Note: the PDK is modified. The flow below ran on ASAP7 with modified .lib files, in which the cells' delays, pin capacitances and power were randomly rescaled. The results are therefore not those of the original ASAP7. The other PDK files (.lef, .gds, wire RC) are unchanged.

## config.mk

```make
export PLATFORM = asap7
export DESIGN_NAME = fxp_ratio_div
export DESIGN_NICKNAME = d
export VERILOG_FILES = /design/src/rtl/fxp_ratio_div_pkg.sv /design/src/rtl/fxp_sat_mul.sv /design/src/rtl/fxp_ratio_div.sv
export SDC_FILE = /design/constraint.sdc
export NUM_CORES = 2
export LEC_CHECK = 0
export BUFFER_PORTS_ARGS = -buffer_cell BUFx4_ASAP7_75t_R
export CAP_MARGIN = 20
export CELL_PAD_IN_SITES_DETAIL_PLACEMENT = 1
export CELL_PAD_IN_SITES_GLOBAL_PLACEMENT = 2
export CORE_MARGIN = 0.5
export CORE_UTILIZATION = 40
export CORNER = TC
export CTS_CLUSTER_SIZE = 25
export DETAILED_ROUTE_END_ITERATION = 7
export PLACE_DENSITY_LB_ADDON = 0.1
export SYNTH_ARGS = -nofsm -noshare
export SYNTH_HDL_FRONTEND = slang
export SYNTH_SLANG_ARGS = --single-unit
export TC_NLDM_LIB_FILES = /design/modified/asap7sc7p5t_AO_RVT_TT_nldm_211120.lib /design/modified/asap7sc7p5t_INVBUF_RVT_TT_nldm_220122.lib /design/modified/asap7sc7p5t_OA_RVT_TT_nldm_211120.lib /design/modified/asap7sc7p5t_SIMPLE_RVT_TT_nldm_211120.lib /design/modified/asap7sc7p5t_SEQ_RVT_TT_nldm_220123.lib
```

## constraint.sdc

```tcl
# times in ps, capacitances in fF
create_clock -name clk -period 5620 [get_ports clk]
set_clock_uncertainty 5 [all_clocks]
set_input_delay 281 -clock clk [delete_from_list [all_inputs] [get_ports clk]]
set_output_delay 281 -clock clk [all_outputs]
set_load 1 [all_outputs]
```

## src/rtl/fxp_ratio_div_pkg.sv

```systemverilog
// Shared definitions for the watchdog datapath QF ratio stage.
// Holds the controller state encoding, the error code values reported on
// err_code and the default Q-format (Q16.16) parameters.
package fxp_ratio_div_pkg;

  localparam int W_DEF = 32;
  localparam int F_DEF = 16;

  typedef enum logic [2:0] {
    IDLE = 3'd0,
    REQ  = 3'd1,
    WAIT = 3'd2,
    MUL  = 3'd3,
    OUT  = 3'd4
  } state_t;

  localparam logic [1:0] ERR_OK      = 2'd0;
  localparam logic [1:0] ERR_INVALID = 2'd1;
  localparam logic [1:0] ERR_TIMEOUT = 2'd2;
  localparam logic [1:0] ERR_SAT     = 2'd3;

endpackage

```

## src/rtl/fxp_sat_mul.sv

```systemverilog
// Combinational QF multiplier: signed W-bit a times unsigned W-bit b,
// arithmetic shift right by F (floor rounding), saturated to signed W bits.
// Ports:
//   a   : signed QF operand
//   b   : unsigned QF operand
//   y   : saturated signed QF product
//   sat : high when y was clamped to the positive or negative limit
module fxp_sat_mul
  import fxp_ratio_div_pkg::*;
#(
  parameter int W = W_DEF,
  parameter int F = F_DEF
) (
  input  logic [W-1:0] a,
  input  logic [W-1:0] b,
  output logic [W-1:0] y,
  output logic         sat
);

  logic signed [2*W-1:0] a_ext_s;
  logic signed [2*W-1:0] b_ext_s;
  logic signed [2*W-1:0] prod_s;
  logic signed [2*W-1:0] shift_s;
  logic        [W:0]     top_s;

  // b is unsigned, so it is zero-extended; the 2W-bit product cannot overflow.
  assign a_ext_s = $signed({{W{a[W-1]}}, a});
  assign b_ext_s = $signed({{W{1'b0}}, b});
  assign prod_s  = a_ext_s * b_ext_s;
  assign shift_s = prod_s >>> F;

  // The shifted value fits in W signed bits exactly when bits [2W-1:W-1]
  // are all copies of the sign bit.
  assign top_s = shift_s[2*W-1:W-1];

  // Saturate toward the sign of the full-width shifted product.
  always_comb begin
    y   = shift_s[W-1:0];
    sat = 1'b0;
    if ((top_s == {(W+1){1'b0}}) || (top_s == {(W+1){1'b1}})) begin
      y   = shift_s[W-1:0];
      sat = 1'b0;
    end else if (shift_s[2*W-1]) begin
      y   = {1'b1, {(W-1){1'b0}}};
      sat = 1'b1;
    end else begin
      y   = {1'b0, {(W-1){1'b1}}};
      sat = 1'b1;
    end
  end

endmodule

```

## src/rtl/fxp_ratio_div.sv

```systemverilog
// Signed QF ratio num/den computed as num * (1/den). The reciprocal is
// obtained from the iterative reciprocal unit over a start/done side port,
// guarded by a watchdog timeout, then multiplied and saturated.
// Ports:
//   clk, rst_n            : clock, asynchronous active-low reset
//   in_valid/in_ready     : operand handshake (num, den in QF)
//   rc_start/rc_x         : start pulse and denominator to reciprocal unit
//   rc_done/rc_inv/rc_invalid : reciprocal result, qualified by rc_done
//   out_valid/out_ready   : result handshake
//   result/err_code       : signed QF ratio and status (ok/invalid/timeout/sat)
module fxp_ratio_div
  import fxp_ratio_div_pkg::*;
#(
  parameter int W       = W_DEF,
  parameter int F       = F_DEF,
  parameter int TIMEOUT = 64,
  parameter int TO_W    = 7
) (
  input  logic         clk,
  input  logic         rst_n,
  input  logic         in_valid,
  output logic         in_ready,
  input  logic [W-1:0] num,
  input  logic [W-1:0] den,
  output logic         rc_start,
  output logic [W-1:0] rc_x,
  input  logic         rc_done,
  input  logic [W-1:0] rc_inv,
  input  logic         rc_invalid,
  output logic         out_valid,
  input  logic         out_ready,
  output logic [W-1:0] result,
  output logic [1:0]   err_code
);

  state_t          state_r;
  logic [W-1:0]    num_r;
  logic [W-1:0]    inv_r;
  logic            invalid_r;
  logic [TO_W-1:0] cnt_r;
  logic [W-1:0]    mul_y_s;
  logic            mul_sat_s;

  fxp_sat_mul #(
    .W (W),
    .F (F)
  ) u_mul (
    .a   (num_r),
    .b   (inv_r),
    .y   (mul_y_s),
    .sat (mul_sat_s)
  );

  // Controller: one operation in flight, all handshake outputs registered.
  // rc_x is only written on acceptance, so it stays stable through rc_done.
  always_ff @(posedge clk or negedge rst_n) begin
    if (!rst_n) begin
      state_r   <= IDLE;
      in_ready  <= 1'b1;
      rc_start  <= 1'b0;
      rc_x      <= {W{1'b0}};
      out_valid <= 1'b0;
      result    <= {W{1'b0}};
      err_code  <= ERR_OK;
      num_r     <= {W{1'b0}};
      inv_r     <= {W{1'b0}};
      invalid_r <= 1'b0;
      cnt_r     <= {TO_W{1'b0}};
    end else begin
      case (state_r)
        IDLE: begin
          if (in_valid && in_ready) begin
            num_r    <= num;
            rc_x     <= den;
            in_ready <= 1'b0;
            rc_start <= 1'b1;
            state_r  <= REQ;
          end
        end
        REQ: begin
          rc_start <= 1'b0;
          cnt_r    <= {TO_W{1'b0}};
          state_r  <= WAIT;
        end
        WAIT: begin
          cnt_r <= cnt_r + TO_W'(1);
          // rc_done takes priority over an expiring counter in the same cycle.
          if (rc_done) begin
            inv_r     <= rc_inv;
            invalid_r <= rc_invalid;
            state_r   <= MUL;
          end else if (cnt_r == TO_W'(TIMEOUT - 1)) begin
            result    <= {W{1'b0}};
            err_code  <= ERR_TIMEOUT;
            out_valid <= 1'b1;
            state_r   <= OUT;
          end
        end
        MUL: begin
          if (invalid_r) begin
            result   <= {W{1'b0}};
            err_code <= ERR_INVALID;
          end else if (mul_sat_s) begin
            result   <= mul_y_s;
            err_code <= ERR_SAT;
          end else begin
            result   <= mul_y_s;
            err_code <= ERR_OK;
          end
          out_valid <= 1'b1;
          state_r   <= OUT;
        end
        OUT: begin
          // No timeout here: a stalled consumer holds the result indefinitely.
          if (out_ready) begin
            out_valid <= 1'b0;
            in_ready  <= 1'b1;
            state_r   <= IDLE;
          end
        end
        default: begin
          state_r   <= IDLE;
          in_ready  <= 1'b1;
          rc_start  <= 1'b0;
          out_valid <= 1'b0;
        end
      endcase
    end
  end

endmodule

```

## asap7_excerpts/config.mk

```make
# Excerpt of asap7/config.mk
# The design's config.mk overrides what is set with ?=.
export DONT_USE_CELLS          = *x1p*_ASAP7* *xp*_ASAP7*
export DONT_USE_CELLS          += SDF* ICG*
export MIN_ROUTING_LAYER       ?= M2
export MIN_CLK_ROUTING_LAYER   ?= M4
export MAX_ROUTING_LAYER       ?= M7
```

## asap7_excerpts/tech.lef

```lef
# Excerpt of asap7/lef/asap7_tech_1x_201209.lef
LAYER M2
  TYPE ROUTING ;
  DIRECTION HORIZONTAL ;
  WIDTH 0.018 ;
  PITCH 0.045 0.036 ;
END M2
LAYER M3
  TYPE ROUTING ;
  DIRECTION VERTICAL ;
  PITCH 0.036 ;
  WIDTH 0.018 ;
END M3
LAYER M4
  TYPE ROUTING ;
  DIRECTION HORIZONTAL ;
  PITCH 0.048 ;
  WIDTH 0.024 ;
END M4
LAYER M5
  TYPE ROUTING ;
  DIRECTION VERTICAL ;
  PITCH 0.048 ;
  WIDTH 0.024 ;
END M5
LAYER M6
  TYPE ROUTING ;
  DIRECTION HORIZONTAL ;
  PITCH 0.064 ;
  WIDTH 0.032 ;
END M6
LAYER M7
  TYPE ROUTING ;
  DIRECTION VERTICAL ;
  PITCH 0.064 ;
  WIDTH 0.032 ;
  TYPE ROUTING ;
  DIRECTION VERTICAL ;
END M7
# Excerpt of asap7/lef/asap7sc7p5t_28_R_1x_220121a.lef
SITE asap7sc7p5t
  CLASS CORE ;
  SIZE 0.054 BY 0.270 ;
END asap7sc7p5t
```

## asap7_excerpts/setRC.tcl

```tcl
# Excerpt of asap7/setRC.tcl
# kohm/um and fF/um, for estimates until the routed wires are extracted.
set_layer_rc -layer M2 -resistance 4.62311E-02 -capacitance 1.84542E-01
set_layer_rc -layer M3 -resistance 3.63251E-02 -capacitance 1.53955E-01
set_layer_rc -layer M4 -resistance 2.03083E-02 -capacitance 1.89434E-01
set_layer_rc -layer M5 -resistance 1.93005E-02 -capacitance 1.71593E-01
set_layer_rc -layer M6 -resistance 1.18619E-02 -capacitance 1.76146E-01
set_layer_rc -layer M7 -resistance 1.25311E-02 -capacitance 1.47030E-01
set_wire_rc -signal -resistance 3.23151E-02 -capacitance 1.73323E-01
set_wire_rc -clock -resistance 5.13971E-02 -capacitance 1.44549E-01
```

## asap7_excerpts/modified/cells.lib

```liberty
/* Modified .lib (not the original ASAP7 values) */
/* Excerpt of the modified library that the flow read. It holds, for a selection of cell families,
   the type with the most instances after synthesis. Some cells of the worst setup path after layout
   are included. Delay tables are given for some arcs of that path, cut to the rows and columns near
   its slews and loads. Where several tables fit an arc's edges, the slowest sets its delay; tables
   that set no delay on this path are left out. The other tables are samples, cut to their first
   index points. All files have the units and conditions of the first. Other cells, attributes and
   tables are omitted. */
/* /design/modified/asap7sc7p5t_AO_RVT_TT_nldm_211120.lib (modified) */
library (asap7sc7p5t_AO_RVT_TT_nldm_211120) {
  delay_model : table_lookup;
  capacitive_load_unit (1,ff);
  leakage_power_unit : "1pW";
  time_unit : "1ps";
  voltage_unit : "1V";
  nom_voltage : 0.7;
  lu_table_template (delay_template_7x7_x1) {
    variable_1 : input_net_transition;
    variable_2 : total_output_net_capacitance;
  }
  cell (AO21x1_ASAP7_75t_R) {
    area : 0.08748;
    leakage_power () {
      value : 316.679;
    }
    pin (Y) {
      direction : output;
      function : "(A1 * A2) + (B)";
      timing () {
        related_pin : "A1";
        timing_sense : positive_unate;
        timing_type : combinational;
        cell_rise (delay_template_7x7_x1) {
          index_1 ("5, 10");
          index_2 ("0.72, 1.44, 2.88");
          values ( \
            "20.0259, 23.9565, 31.0987", \
            "21.3566, 25.2852, 32.421" \
          );
        }
      }
    }
    pin (A1) {
      direction : input;
      capacitance : 0.644989;
    }
    pin (A2) {
      direction : input;
      capacitance : 0.661223;
    }
    pin (B) {
      direction : input;
      capacitance : 0.662055;
    }
  }
}
/* /design/modified/asap7sc7p5t_INVBUF_RVT_TT_nldm_220122.lib (modified) */
library (asap7sc7p5t_INVBUF_RVT_TT_nldm_211120) {
  lu_table_template (delay_template_7x7_x1) {
    variable_1 : input_net_transition;
    variable_2 : total_output_net_capacitance;
  }
  power_lut_template (power_template_7x7_x1) {
    variable_1 : input_transition_time;
    variable_2 : total_output_net_capacitance;
  }
  cell (BUFx2_ASAP7_75t_R) {
    area : 0.0729;
    leakage_power () {
      value : 245.567;
    }
    pin (Y) {
      direction : output;
      function : "A";
    }
    pin (A) {
      direction : input;
      capacitance : 0.662506;
    }
  }
  cell (BUFx3_ASAP7_75t_R) {
    area : 0.08748;
    pin (Y) {
      direction : output;
      function : "A";
      timing () {
        related_pin : "A";
        timing_sense : positive_unate;
        timing_type : combinational;
        cell_rise (delay_template_7x7_x1) {
          index_1 ("80, 160");
          index_2 ("23.04, 46.08");
          values ( \
            "90.4925, 134.364", \
            "104.563, 148.589" \
          );
        }
      }
    }
    pin (A) {
      direction : input;
      capacitance : 0.780692;
    }
  }
  cell (INVx1_ASAP7_75t_R) {
    area : 0.04374;
    leakage_power () {
      value : 74.1803;
    }
    pin (Y) {
      direction : output;
      function : "!A";
      timing () {
        related_pin : "A";
        timing_sense : negative_unate;
        timing_type : combinational;
        cell_rise (delay_template_7x7_x1) {
          index_1 ("20, 40, 80, 160");
          index_2 ("1.44, 2.88, 5.76");
          values ( \
            "22.5975, 31.3236, 48.0371", \
            "30.6339, 41.7894, 59.1436", \
            "41.6225, 57.3362, 80.393", \
            "56.691, 78.5303, 110.661" \
          );
        }
      }
      internal_power () {
        related_pin : "A";
        rise_power (power_template_7x7_x1) {
          index_1 ("5, 10");
          index_2 ("0.72, 1.44, 2.88");
          values ( \
            "0.0875347, 0.089825, 0.0913723", \
            "0.0836906, 0.0858514, 0.086513" \
          );
        }
      }
    }
    pin (A) {
      direction : input;
      capacitance : 0.675722;
    }
  }
}
/* /design/modified/asap7sc7p5t_OA_RVT_TT_nldm_211120.lib (modified) */
library (asap7sc7p5t_OA_RVT_TT_nldm_211120) {
  lu_table_template (delay_template_7x7_x1) {
    variable_1 : input_net_transition;
    variable_2 : total_output_net_capacitance;
  }
  cell (OA21x2_ASAP7_75t_R) {
    area : 0.10206;
    leakage_power () {
      value : 289.85;
    }
    pin (Y) {
      direction : output;
      function : "(A1 * B) + (A2 * B)";
    }
    pin (A1) {
      direction : input;
      capacitance : 0.643433;
    }
    pin (A2) {
      direction : input;
      capacitance : 0.678474;
    }
    pin (B) {
      direction : input;
      capacitance : 0.664279;
    }
  }
  cell (OAI22x1_ASAP7_75t_R) {
    area : 0.1458;
    pin (Y) {
      direction : output;
      function : "(!A1 * !A2) + (!B1 * !B2)";
      timing () {
        related_pin : "B1";
        timing_sense : negative_unate;
        timing_type : combinational;
        when : "(A1 * A2 * !B2)";
        cell_rise (delay_template_7x7_x1) {
          index_1 ("40, 80, 160, 320");
          index_2 ("0.72, 1.44");
          values ( \
            "21.4775, 25.162", \
            "27.6073, 32.2113", \
            "36.3157, 42.3281", \
            "49.1565, 56.8089" \
          );
        }
      }
    }
    pin (A1) {
      direction : input;
      capacitance : 1.24151;
    }
    pin (A2) {
      direction : input;
      capacitance : 1.40151;
    }
    pin (B1) {
      direction : input;
      capacitance : 1.13535;
    }
    pin (B2) {
      direction : input;
      capacitance : 1.30128;
    }
  }
}
/* /design/modified/asap7sc7p5t_SIMPLE_RVT_TT_nldm_211120.lib (modified) */
library (asap7sc7p5t_SIMPLE_RVT_TT_nldm_211120) {
  lu_table_template (delay_template_7x7_x1) {
    variable_1 : input_net_transition;
    variable_2 : total_output_net_capacitance;
  }
  power_lut_template (power_template_7x7_x1) {
    variable_1 : input_transition_time;
    variable_2 : total_output_net_capacitance;
  }
  cell (AND2x2_ASAP7_75t_R) {
    area : 0.08748;
    leakage_power () {
      value : 296.576;
    }
    pin (Y) {
      direction : output;
      function : "(A * B)";
    }
    pin (A) {
      direction : input;
      capacitance : 0.604158;
    }
    pin (B) {
      direction : input;
      capacitance : 0.657902;
    }
  }
  cell (AND5x2_ASAP7_75t_R) {
    area : 0.2916;
    pin (Y) {
      direction : output;
      function : "(A * B * C * D * E)";
      timing () {
        related_pin : "B";
        timing_sense : positive_unate;
        timing_type : combinational;
        cell_rise (delay_template_7x7_x1) {
          index_1 ("10, 20, 40");
          index_2 ("23.04, 46.08");
          values ( \
            "79.6888, 123.741", \
            "81.9782, 126.048", \
            "86.4151, 130.489" \
          );
        }
      }
    }
    pin (A) {
      direction : input;
      capacitance : 1.24677;
    }
    pin (B) {
      direction : input;
      capacitance : 1.18621;
    }
    pin (C) {
      direction : input;
      capacitance : 1.22227;
    }
    pin (D) {
      direction : input;
      capacitance : 1.18452;
    }
    pin (E) {
      direction : input;
      capacitance : 1.16867;
    }
  }
  cell (FAx1_ASAP7_75t_R) {
    area : 0.20412;
    leakage_power () {
      value : 543.204;
    }
    pin (CON) {
      direction : output;
      function : "(!A * !B) + (!A * !CI) + (!B * !CI)";
      internal_power () {
        related_pin : "CI";
        when : "(!A * B)";
        rise_power (power_template_7x7_x1) {
          index_1 ("5, 10");
          index_2 ("0.72, 1.44");
          values ( \
            "0.151674, 0.152263", \
            "0.150602, 0.15112" \
          );
        }
      }
    }
    pin (SN) {
      direction : output;
      function : "(A * B * !CI) + (A * !B * CI) + (!A * B * CI) + (!A * !B * !CI)";
      timing () {
        related_pin : "B";
        timing_sense : non_unate;
        timing_type : combinational;
        cell_fall (delay_template_7x7_x1) {
          index_1 ("40, 80, 160");
          index_2 ("0.72, 1.44, 2.88");
          values ( \
            "88.095, 113.671, 163.837", \
            "108.3, 136.681, 189.034", \
            "136.094, 169.986, 230.359" \
          );
        }
      }
    }
    pin (A) {
      direction : input;
      capacitance : 2.37505;
    }
    pin (B) {
      direction : input;
      capacitance : 2.59572;
    }
    pin (CI) {
      direction : input;
      capacitance : 1.9428;
    }
  }
  cell (NAND2x1_ASAP7_75t_R) {
    area : 0.08748;
    leakage_power () {
      value : 175.172;
    }
    pin (Y) {
      direction : output;
      function : "(!A) + (!B)";
      timing () {
        related_pin : "A";
        timing_sense : negative_unate;
        timing_type : combinational;
        cell_rise (delay_template_7x7_x1) {
          index_1 ("5, 10, 20");
          index_2 ("0.72, 1.44");
          values ( \
            "14.3204, 18.411", \
            "16.6876, 20.9125", \
            "21.736, 25.8812" \
          );
        }
      }
    }
    pin (A) {
      direction : input;
      capacitance : 1.03969;
    }
    pin (B) {
      direction : input;
      capacitance : 1.03985;
    }
  }
  cell (NOR2x1_ASAP7_75t_R) {
    area : 0.08748;
    leakage_power () {
      value : 141.969;
    }
    pin (Y) {
      direction : output;
      function : "(!A * !B)";
      timing () {
        related_pin : "B";
        timing_sense : negative_unate;
        timing_type : combinational;
        cell_rise (delay_template_7x7_x1) {
          index_1 ("10, 20, 40, 80");
          index_2 ("0.72, 1.44");
          values ( \
            "9.51918, 12.4748", \
            "12.0323, 15.5087", \
            "15.3621, 20.0056", \
            "19.5023, 25.8308" \
          );
        }
      }
      internal_power () {
        related_pin : "B";
        rise_power (power_template_7x7_x1) {
          index_1 ("5, 10");
          index_2 ("0.72, 1.44");
          values ( \
            "0.218958, 0.223249", \
            "0.212016, 0.218619" \
          );
        }
      }
    }
    pin (A) {
      direction : input;
      capacitance : 0.931265;
    }
    pin (B) {
      direction : input;
      capacitance : 0.945977;
    }
  }
  cell (OR2x2_ASAP7_75t_R) {
    area : 0.08748;
    leakage_power () {
      value : 300.372;
    }
    pin (Y) {
      direction : output;
      function : "(A) + (B)";
    }
    pin (A) {
      direction : input;
      capacitance : 0.471247;
    }
    pin (B) {
      direction : input;
      capacitance : 0.484311;
    }
  }
  cell (OR5x1_ASAP7_75t_R) {
    area : 0.11664;
    pin (Y) {
      direction : output;
      function : "(A) + (B) + (C) + (D) + (E)";
      timing () {
        related_pin : "E";
        timing_sense : positive_unate;
        timing_type : combinational;
        cell_fall (delay_template_7x7_x1) {
          index_1 ("10, 20");
          index_2 ("0.72, 1.44");
          values ( \
            "80.0318, 87.8077", \
            "83.2735, 91.0583" \
          );
        }
      }
    }
    pin (A) {
      direction : input;
      capacitance : 0.480495;
    }
    pin (B) {
      direction : input;
      capacitance : 0.43679;
    }
    pin (C) {
      direction : input;
      capacitance : 0.435246;
    }
    pin (D) {
      direction : input;
      capacitance : 0.435831;
    }
    pin (E) {
      direction : input;
      capacitance : 0.470528;
    }
  }
  cell (TIEHIx1_ASAP7_75t_R) {
    area : 0.04374;
    leakage_power () {
      value : 1.12235;
    }
    pin (H) {
      direction : output;
      function : "1";
    }
  }
  cell (XNOR2x2_ASAP7_75t_R) {
    area : 0.16038;
    leakage_power () {
      value : 321.69;
    }
    pin (Y) {
      direction : output;
      function : "(A * B) + (!A * !B)";
    }
    pin (A) {
      direction : input;
      capacitance : 1.21582;
    }
    pin (B) {
      direction : input;
      capacitance : 1.17544;
    }
  }
  cell (XOR2x2_ASAP7_75t_R) {
    area : 0.16038;
    pin (Y) {
      direction : output;
      function : "(A * !B) + (!A * B)";
      timing () {
        related_pin : "B";
        timing_sense : positive_unate;
        timing_type : combinational;
        when : "!A";
        cell_fall (delay_template_7x7_x1) {
          index_1 ("10, 20, 40");
          index_2 ("1.44, 2.88");
          values ( \
            "40.0939, 45.3379", \
            "43.9362, 49.1844", \
            "51.0406, 56.306" \
          );
        }
      }
    }
    pin (A) {
      direction : input;
      capacitance : 1.15105;
    }
    pin (B) {
      direction : input;
      capacitance : 1.21504;
    }
  }
}
/* /design/modified/asap7sc7p5t_SEQ_RVT_TT_nldm_220123.lib (modified) */
library (asap7sc7p5t_SEQ_RVT_TT_nldm_220123) {
  lu_table_template (delay_template_7x7) {
    variable_1 : input_net_transition;
    variable_2 : total_output_net_capacitance;
  }
  cell (DFFASRHQNx1_ASAP7_75t_R) {
    area : 0.37908;
    leakage_power () {
      value : 380.893;
    }
    pin (QN) {
      direction : output;
      function : "IQN";
      timing () {
        related_pin : "CLK";
        timing_sense : non_unate;
        timing_type : rising_edge;
        cell_rise (delay_template_7x7) {
          index_1 ("20, 40");
          index_2 ("5.76, 11.52");
          values ( \
            "112.824, 145.385", \
            "120.299, 152.827" \
          );
        }
      }
    }
    pin (CLK) {
      direction : input;
      capacitance : 0.467528;
    }
    pin (D) {
      direction : input;
      capacitance : 0.567296;
    }
    pin (RESETN) {
      direction : input;
      capacitance : 0.747188;
    }
    pin (SETN) {
      direction : input;
      capacitance : 1.09024;
    }
    ff (IQN,IQNN) {
      clear : "!SETN";
      clocked_on : "CLK";
      next_state : "!D";
      preset : "!RESETN";
    }
  }
}
```

(results with the modified .lib)
[Yosys cells after proc, flatten, opt, wreduce, memory -nomap -nowiden]
Index checks and enable logic that the tools add are counted.
Storage, ports and cells
  flip-flop bits (word level): 144
  input port bits: 102
  logic and storage cells: 69
Cells by class
  equal/unequal tests: 11
  muxes and demuxes: 26
  add/subtract/negate cells: 1
  bitwise logic cells: 3
  multipliers: 1
  reduce and logical (&&, ||, !) cells: 16
Operator list (count)
  2-to-1 mux 32 bit: 5
  multiplier 32 x 33 -> 64 bit: 1
  case mux 32 bit (2 select lines): 1
  == test 33 bit, second input constant: 1
  zero test 33 bit: 1
  case mux 3 bit (5 select lines): 1
  case mux 7 bit (2 select lines): 1
  2-to-1 mux 3 bit: 4
  AND reduction 3 bit: 3
  2-to-1 mux 2 bit: 4
  != test 2 bit, second input constant: 4
  adder 7 x 1 -> 7 bit, second input constant: 1
  == test 7 x 6 -> 1 bit, second input constant: 1
  == test 3 x 2 -> 1 bit, second input constant: 2
  2-to-1 mux 1 bit: 6
  AND reduction 2 bit: 3
  OR reduction 3 bit: 2
  case mux 1 bit (4 select lines): 1
  case mux 2 bit (2 select lines): 1
  AND reduction 4 bit: 1
  nonzero test 2 bit: 2
  == test 3 x 1 -> 1 bit, second input constant: 1
  == test 3 bit, second input constant: 1
  zero test 3 bit: 1
  7 further kinds: 9

[Longest topological paths before layout]
  word-level depth: 6
  depth in mapped cells: 38
  gate-level depth less buffers: 33

[Hierarchy]
A second synthesis with hierarchy kept.
Second synthesis, totals
  cell total of the unflattened synthesis: 5395
  area, all modules: 571.842 um^2
Modules (own cells, without submodules)
  fxp_sat_mul: cells an instance 4756, area an instance 477.641 um^2, instances 1
  fxp_ratio_div: cells an instance 639, area an instance 94.201 um^2, instances 1

[Worst setup path after synthesis]
OpenSTA, ideal clock, no wires.
  path kind: reg2reg
  start: register inv_r[31]
  end: register result[10]
  setup time: 33.1 ps
  clock period less this slack: 2369.6 ps
  path buffers: 4
  data arrival time: 2331.5 ps
  cell stages (with the launch flop): 34
  setup slack: 3250.4 ps
  path through: DFFASRHQNx1 > BUFx2 > BUFx2 > BUFx2 > NOR2x1 > FAx1 > INVx1 > FAx1 > INVx1 > FAx1 > INVx1 > FAx1 > INVx1 > FAx1 > INVx1 > FAx1 > INVx1 > FAx1 > INVx1 > FAx1 > XNOR2x2 > OR2x2 > OR3x1 > OR3x1 > OR2x2 > OA211x2 > OR3x1 > OA211x2 > XNOR2x2 > AND4x1 > AND5x2 > OAI21x1 > BUFx6f > OAI22x1
Between the ends
  cells in the longest elaborated chain, start to end: 6
  elaborated cells between the ends (all ways): 8
Ends and longest elaborated chain
  start, declared: RTL line fxp_ratio_div.sv:38  | logic [W-1:0] inv_r;
  start signal, assigned: RTL line fxp_ratio_div.sv:66  | inv_r <= {W{1'b0}};
  start signal, assigned: RTL line fxp_ratio_div.sv:89  | inv_r <= rc_inv;
  multiplier 32 x 33 -> 64 bit (*): RTL line fxp_sat_mul.sv:29  | assign prod_s = a_ext_s * b_ext_s;
  == test 33 bit or zero test 33 bit (tied branches): RTL line fxp_sat_mul.sv:40  | if ((top_s == {(W+1){1'b0}}) || (top_s == {(W+1){1'b1}})) begin
  logical OR 1 bit: RTL line fxp_sat_mul.sv:40
  2-to-1 mux 32 bit (*): RTL line fxp_sat_mul.sv:40
  2-to-1 mux 32 bit (*): RTL line fxp_ratio_div.sv:100  | if (invalid_r) begin
  case mux 32 bit (2 select lines) (*): RTL line fxp_ratio_div.sv:70  | case (state_r)
  end signal, assigned: RTL line fxp_ratio_div.sv:101  | result <= {W{1'b0}};
  end signal, assigned: RTL line fxp_ratio_div.sv:104  | result <= mul_y_s;
  end signal, assigned: RTL line fxp_ratio_div.sv:107  | result <= mul_y_s;
  end, declared: RTL line fxp_ratio_div.sv:32  | output logic [W-1:0] result,
Mark *: on every way between the ends. The rest lies on a longest branch, timed or not.
A chain may end at the register's enable or synchronous reset.

[Final worst setup path]
  start: register num_r[23]
  end: register result[2]
Between the ends
  cells in the longest elaborated chain, start to end: 6
  elaborated cells between the ends (all ways): 8
Ends and longest elaborated chain
  start, declared: RTL line fxp_ratio_div.sv:37  | logic [W-1:0] num_r;
  start signal, assigned: RTL line fxp_ratio_div.sv:65  | num_r <= {W{1'b0}};
  start signal, assigned: RTL line fxp_ratio_div.sv:73  | num_r <= num;
  multiplier 32 x 33 -> 64 bit (*): RTL line fxp_sat_mul.sv:29
  == test 33 bit or zero test 33 bit (tied branches): RTL line fxp_sat_mul.sv:40
  logical OR 1 bit: RTL line fxp_sat_mul.sv:40
  2-to-1 mux 32 bit (*): RTL line fxp_sat_mul.sv:40
  2-to-1 mux 32 bit (*): RTL line fxp_ratio_div.sv:100
  case mux 32 bit (2 select lines) (*): RTL line fxp_ratio_div.sv:70
Marked as above.

[The excerpt's cells in the synthesized netlist]
Instances and area
  INVx1: count 1689, area 73.877 um^2
  NOR2x1: count 1082, area 94.653 um^2
  FAx1: count 881, area 179.830 um^2
  BUFx2: count 272, area 19.829 um^2
  OR2x2: count 190, area 16.621 um^2
  XNOR2x2: count 180, area 28.868 um^2
  AO21x1: count 164, area 14.347 um^2
  DFFASRHQNx1: count 144, area 54.588 um^2
  XOR2x2: count 134, area 21.491 um^2
  AND2x2: count 112, area 9.798 um^2
  OA21x2: count 87, area 8.879 um^2
  NAND2x1: count 57, area 4.986 um^2
  OAI22x1: count 34, area 4.957 um^2
  BUFx3: count 3, area 0.262 um^2
  OR5x1: count 2, area 0.233 um^2
  AND5x2: count 1, area 0.292 um^2
  TIEHIx1: count 1, area 0.044 um^2
  types not in the excerpt (26): count 339, area 38.550 um^2
  all cells: count 5372, area 572.105 um^2

[Cell delays on the worst setup path of the routed design]
With extracted wires. A load is pins plus wire; the timer also models wire resistance, so a delay can differ from the table's value at that load.
Launch
  path kind: reg2reg
  launch clock arrival: 145.6 ps
Arcs
  DFFASRHQNx1: arc CLK to QN, edge in and out rise to rise, wire delay to the input 0.0 ps, input transition 25.1 ps, fanout 14, load capacitance 11.03 fF, arc delay 143.7 ps, arrival at the output 289.3 ps
  BUFx3: arc A to Y, edge in and out rise to rise, wire delay to the input 0.6 ps, input transition 149.6 ps, fanout 26, load capacitance 34.85 fF, arc delay 107.1 ps, arrival at the output 397.0 ps
  OR2x2: arc A to Y, edge in and out rise to rise, wire delay to the input 4.6 ps, input transition 173.9 ps, fanout 1, load capacitance 2.43 fF, arc delay 91.6 ps, arrival at the output 493.2 ps
  FAx1: arc A to SN, edge in and out rise to fall, wire delay to the input 0.1 ps, input transition 33.4 ps, fanout 1, load capacitance 2.42 fF, arc delay 144.4 ps, arrival at the output 637.7 ps
  FAx1: arc A to CON, edge in and out fall to rise, wire delay to the input 0.1 ps, input transition 139.2 ps, fanout 1, load capacitance 0.95 fF, arc delay 87.4 ps, arrival at the output 725.2 ps
  FAx1: arc CON to SN, edge in and out rise to fall, wire delay to the input 0.0 ps, input transition 108.7 ps, fanout 1, load capacitance 0.78 fF, arc delay 50.1 ps, arrival at the output 775.3 ps
  INVx1: arc A to Y, edge in and out fall to rise, wire delay to the input 0.1 ps, input transition 84.9 ps, fanout 1, load capacitance 2.42 fF, arc delay 53.4 ps, arrival at the output 828.8 ps
  FAx1: arc A to SN, edge in and out rise to fall, wire delay to the input 0.1 ps, input transition 63.0 ps, fanout 1, load capacitance 1.23 fF, arc delay 115.3 ps, arrival at the output 944.2 ps
  INVx1: arc A to Y, edge in and out fall to rise, wire delay to the input 0.2 ps, input transition 77.5 ps, fanout 1, load capacitance 3.31 fF, arc delay 59.5 ps, arrival at the output 1003.9 ps
  FAx1: arc B to SN, edge in and out rise to fall, wire delay to the input 0.5 ps, input transition 71.4 ps, fanout 1, load capacitance 0.96 fF, arc delay 113.1 ps, arrival at the output 1117.5 ps
  INVx1: arc A to Y, edge in and out fall to rise, wire delay to the input 0.1 ps, input transition 70.7 ps, fanout 1, load capacitance 2.65 fF, arc delay 51.3 ps, arrival at the output 1168.9 ps
  FAx1: arc B to SN, edge in and out rise to fall, wire delay to the input 0.2 ps, input transition 60.4 ps, fanout 1, load capacitance 2.11 fF, arc delay 148.0 ps, arrival at the output 1317.1 ps
  [12 not listed]
  OR2x2: arc B to Y, edge in and out fall to fall, wire delay to the input 0.2 ps, input transition 53.4 ps, fanout 2, load capacitance 1.54 fF, arc delay 62.4 ps, arrival at the output 2207.0 ps
  AND3x1: arc C to Y, edge in and out fall to fall, wire delay to the input 0.2 ps, input transition 21.9 ps, fanout 2, load capacitance 1.57 fF, arc delay 23.2 ps, arrival at the output 2230.3 ps
  OA21x2: arc A2 to Y, edge in and out fall to fall, wire delay to the input 0.1 ps, input transition 14.2 ps, fanout 2, load capacitance 1.42 fF, arc delay 28.2 ps, arrival at the output 2258.6 ps
  OR3x1: arc C to Y, edge in and out fall to fall, wire delay to the input 0.1 ps, input transition 12.4 ps, fanout 1, load capacitance 0.60 fF, arc delay 49.9 ps, arrival at the output 2308.6 ps
  OA211x2: arc B to Y, edge in and out fall to fall, wire delay to the input 0.0 ps, input transition 19.5 ps, fanout 1, load capacitance 1.26 fF, arc delay 42.2 ps, arrival at the output 2350.9 ps
  XOR2x2: arc B to Y, edge in and out fall to fall, wire delay to the input 0.1 ps, input transition 15.7 ps, fanout 2, load capacitance 1.84 fF, arc delay 43.6 ps, arrival at the output 2394.6 ps
  OR5x1: arc E to Y, edge in and out fall to fall, wire delay to the input 0.3 ps, input transition 19.8 ps, fanout 1, load capacitance 1.13 fF, arc delay 87.6 ps, arrival at the output 2482.5 ps
  NOR2x1: arc B to Y, edge in and out fall to rise, wire delay to the input 0.1 ps, input transition 32.9 ps, fanout 1, load capacitance 1.25 fF, arc delay 17.3 ps, arrival at the output 2499.8 ps
  AND5x2: arc B to Y, edge in and out rise to rise, wire delay to the input 0.1 ps, input transition 20.8 ps, fanout 34, load capacitance 26.86 fF, arc delay 84.4 ps, arrival at the output 2584.3 ps
  OAI21x1: arc A2 to Y, edge in and out rise to fall, wire delay to the input 7.1 ps, input transition 132.0 ps, fanout 1, load capacitance 0.96 fF, arc delay 24.1 ps, arrival at the output 2615.6 ps
  BUFx3: arc A to Y, edge in and out fall to fall, wire delay to the input 0.1 ps, input transition 29.1 ps, fanout 31, load capacitance 39.98 fF, arc delay 93.9 ps, arrival at the output 2709.6 ps
  OAI22x1: arc B1 to Y, edge in and out fall to rise, wire delay to the input 10.6 ps, input transition 151.3 ps, fanout 1, load capacitance 0.85 fF, arc delay 36.4 ps, arrival at the output 2756.7 ps
At the end point
  data arrival time: 2756.8 ps
  data required time: 5716.3 ps
  setup slack: 2959.5 ps

(results with the modified .lib)
==> results.cfg <==
[clock_network]
cts_max_level = 4
cts_made_buffers = 17
cts_tree = built
cts-root-buf = BUFx8
cts_num_sinks = 144
clkTransAtPathRegs_ps = 25
post-cts-setup-buffers = 0
cts_hold_buf = 0
ctsResizeCount = 0
ctsLongestPathBuffers = 2
clock_latency_ps = 149

[layout]
antennaDiodeCount = 0
layout_commonest_cell = INVx1
instances_no_fill = 5882
area.growth.synth_to_final_pct = 5.33
n_fill_cell = 9915
final_layout_size_suffix_gt1_share_pct = 19.9
mostFrequentLayoutCells = INVx1, NOR2x1, FAx1
fin_nets = 6505

[setup_path]
critical_path_class = register to register
reg2reg_depth = 32
cp.arrival_ps = 2757
cp-start-kind = register
reg2reg_from = num_r[23]
required_ps = 5716
end_kind = register
crit_slowest_cell = FAx1
regToRegSetupSlack_ps = 2960
cp_max_fo = 34
r2r-end = result[2]
cp_common_cell = FAx1
max_stage_delay_ps = 183

[logic_synthesis]
avgSynthCellArea_um2 = 0.106
synth_area_um2 = 572
ys_types = 43
ys.flop_type = DFFASRHQNx1
yosys_warnings = 1
synth-seq-cells = 144
syn-instance-count = 5372
synthArstFlopShare_pct = 100
ys_seq_area_share_pct = 9.54

[placement]
place_inst = 5847
gp_congestion = 0.597
dp_hpwl_mm = 13.0
port_buffers = 170

[die]
io_pins = 171
start_util_pct = 40.4
dieHeight_um = 38.8
rows = 139
die_x_um = 38.8
dieArea_um2 = 1510
core-area_um2 = 1420

[route]
m2Wirelength_mm = 6.48
wl_m3_mm = 7.75
drc = 0
drt_iter0_drc = 758
routed_wl_mm = 15.9
final_antenna_net_count = 0
first_pass_iters = 4
routed-via-count = 39985
viasPerCell = 6.80
wl_per_cell_um = 2.69
m4WireLength_mm = 1.41

[sta]
fin_crit_sh_pct = 47.3
report.final.hold_viol_count = 0
max_freq_ghz = 0.376
slew_violations = 0
tns_ps = 0
rsz0062_at_grt = false
fin_crit_ps = 2660
worst_slew_pin_slew_ps = 281
setup_violations = 0
hold_ws_ps = 71.0
max-slew-margin-rel_pct = 12.2

[grt]
grt_pass1_vias = 39282
grt.total_usage_pct = 13.0
grt_pass1_wl_mm = 24.0
grt_overflow = 0
grt_max_degree = 57

[status]
status = finished, final reports clean

[hold_path]
min-delay-start = result[30]
whs_path_depth = 1
hold_path_end = result[30]
hold_path.class = register to register

[job]
maxCapViolations = 0
## worst max-delay path, delay by kind of cell (launching register included)
| family | cells | cell delay [ps] |
|---|---|---|
| and+or+nand+nor | 10 | 579 |
| AOI/OAI and AO/OA | 4 | 131 |
| buffers and inverters | 8 | 532 |
| DFF | 1 | 144 |
| adders and majority gates | 8 | 1060 |
| xor gates and xnor gates | 2 | 137 |
## flip-flops by register name, indices dropped and copies added (netlist names)
signal and count:
result 32, out_valid 1, inv_r 32, in_ready 1
cnt_r 7, state_r 3, rc_start 1, invalid_r 1
err_code 2, num_r 32, rc_x 32
## logic make-up after synthesis
kind of cell | count (synthesis) | share of synthesized area, %
XOR/XNOR | 318 | 8.92
buffers and inverters | 1968 | 16.5
other | 1 | 0.00765
AND/OR/NAND/NOR | 1603 | 24.8
adder cells (fa/ha/maj) | 947 | 32.9
flip-flops | 144 | 9.54
AO/OA/AOI/OAI | 391 | 7.25
## through the flow
step / utilization (%) / area [µm²] / worst slack, ps
6_report: 42.5 / 603 / 2960
5_1_grt: 42.5 / 603 / 2822
4_1_cts: 42.5 / 602 / 2939
3_5_place_dp: 42.0 / 595 / 2969
3_3_place_gp: 42.0 / 595 / 3008
2_1_floorplan: - / 578 / 3250
## cell type report
class	count	area, µm²	area share, %
timing repair buffer	267	27.3	4.53
clock inverter	10	1.15	0.191
sequential	144	54.6	9.06
clock buffer	21	6.34	1.05
tie	144	6.30	1.05
inverter	1689	73.9	12.3
tap	348	10.1	1.68
multi-input combinational	3259	423	70.2
## synthesized netlist by cell type, drive strengths merged (66+ instances only)
| cell type | instances | area (µm²) |
|---|---|---|
| MAJ | 66 | 8.66 |
| FA | 881 | 180 |
| OR2 | 190 | 16.6 |
| INV | 1689 | 73.9 |
| AND2 | 112 | 9.80 |
| DFFASRHQN | 144 | 54.6 |
| XNOR2 | 184 | 29.6 |
| BUF | 279 | 20.7 |
| XOR2 | 134 | 21.5 |
| AO21 | 166 | 14.6 |
| NOR2 | 1082 | 94.7 |
| OA21 | 87 | 8.88 |
## worst max path at each step
stage	from	end	cells after the start
floorplan	inv_r[31]	result[10]	33
global placement	num_r[21]	result[14]	32
detailed placement	num_r[23]	result[2]	32
CTS	num_r[23]	result[3]	32
global route	num_r[23]	result[2]	32
finish	num_r[23]	result[2]	32
## layer usage
metal,up-vias,track usage [%],part of all wire [%]
M1,13324,-,-
M2,24551,32.5,41
M3,1952,25.9,49
M4,154,3.73,8.9
M5,4,1.37,1.2
M6,0,0.103,0.082
M7,-,0,0
Power is not shown: default switching activity piles up to over one toggle a cycle in this logic, so the estimate is an artifact.
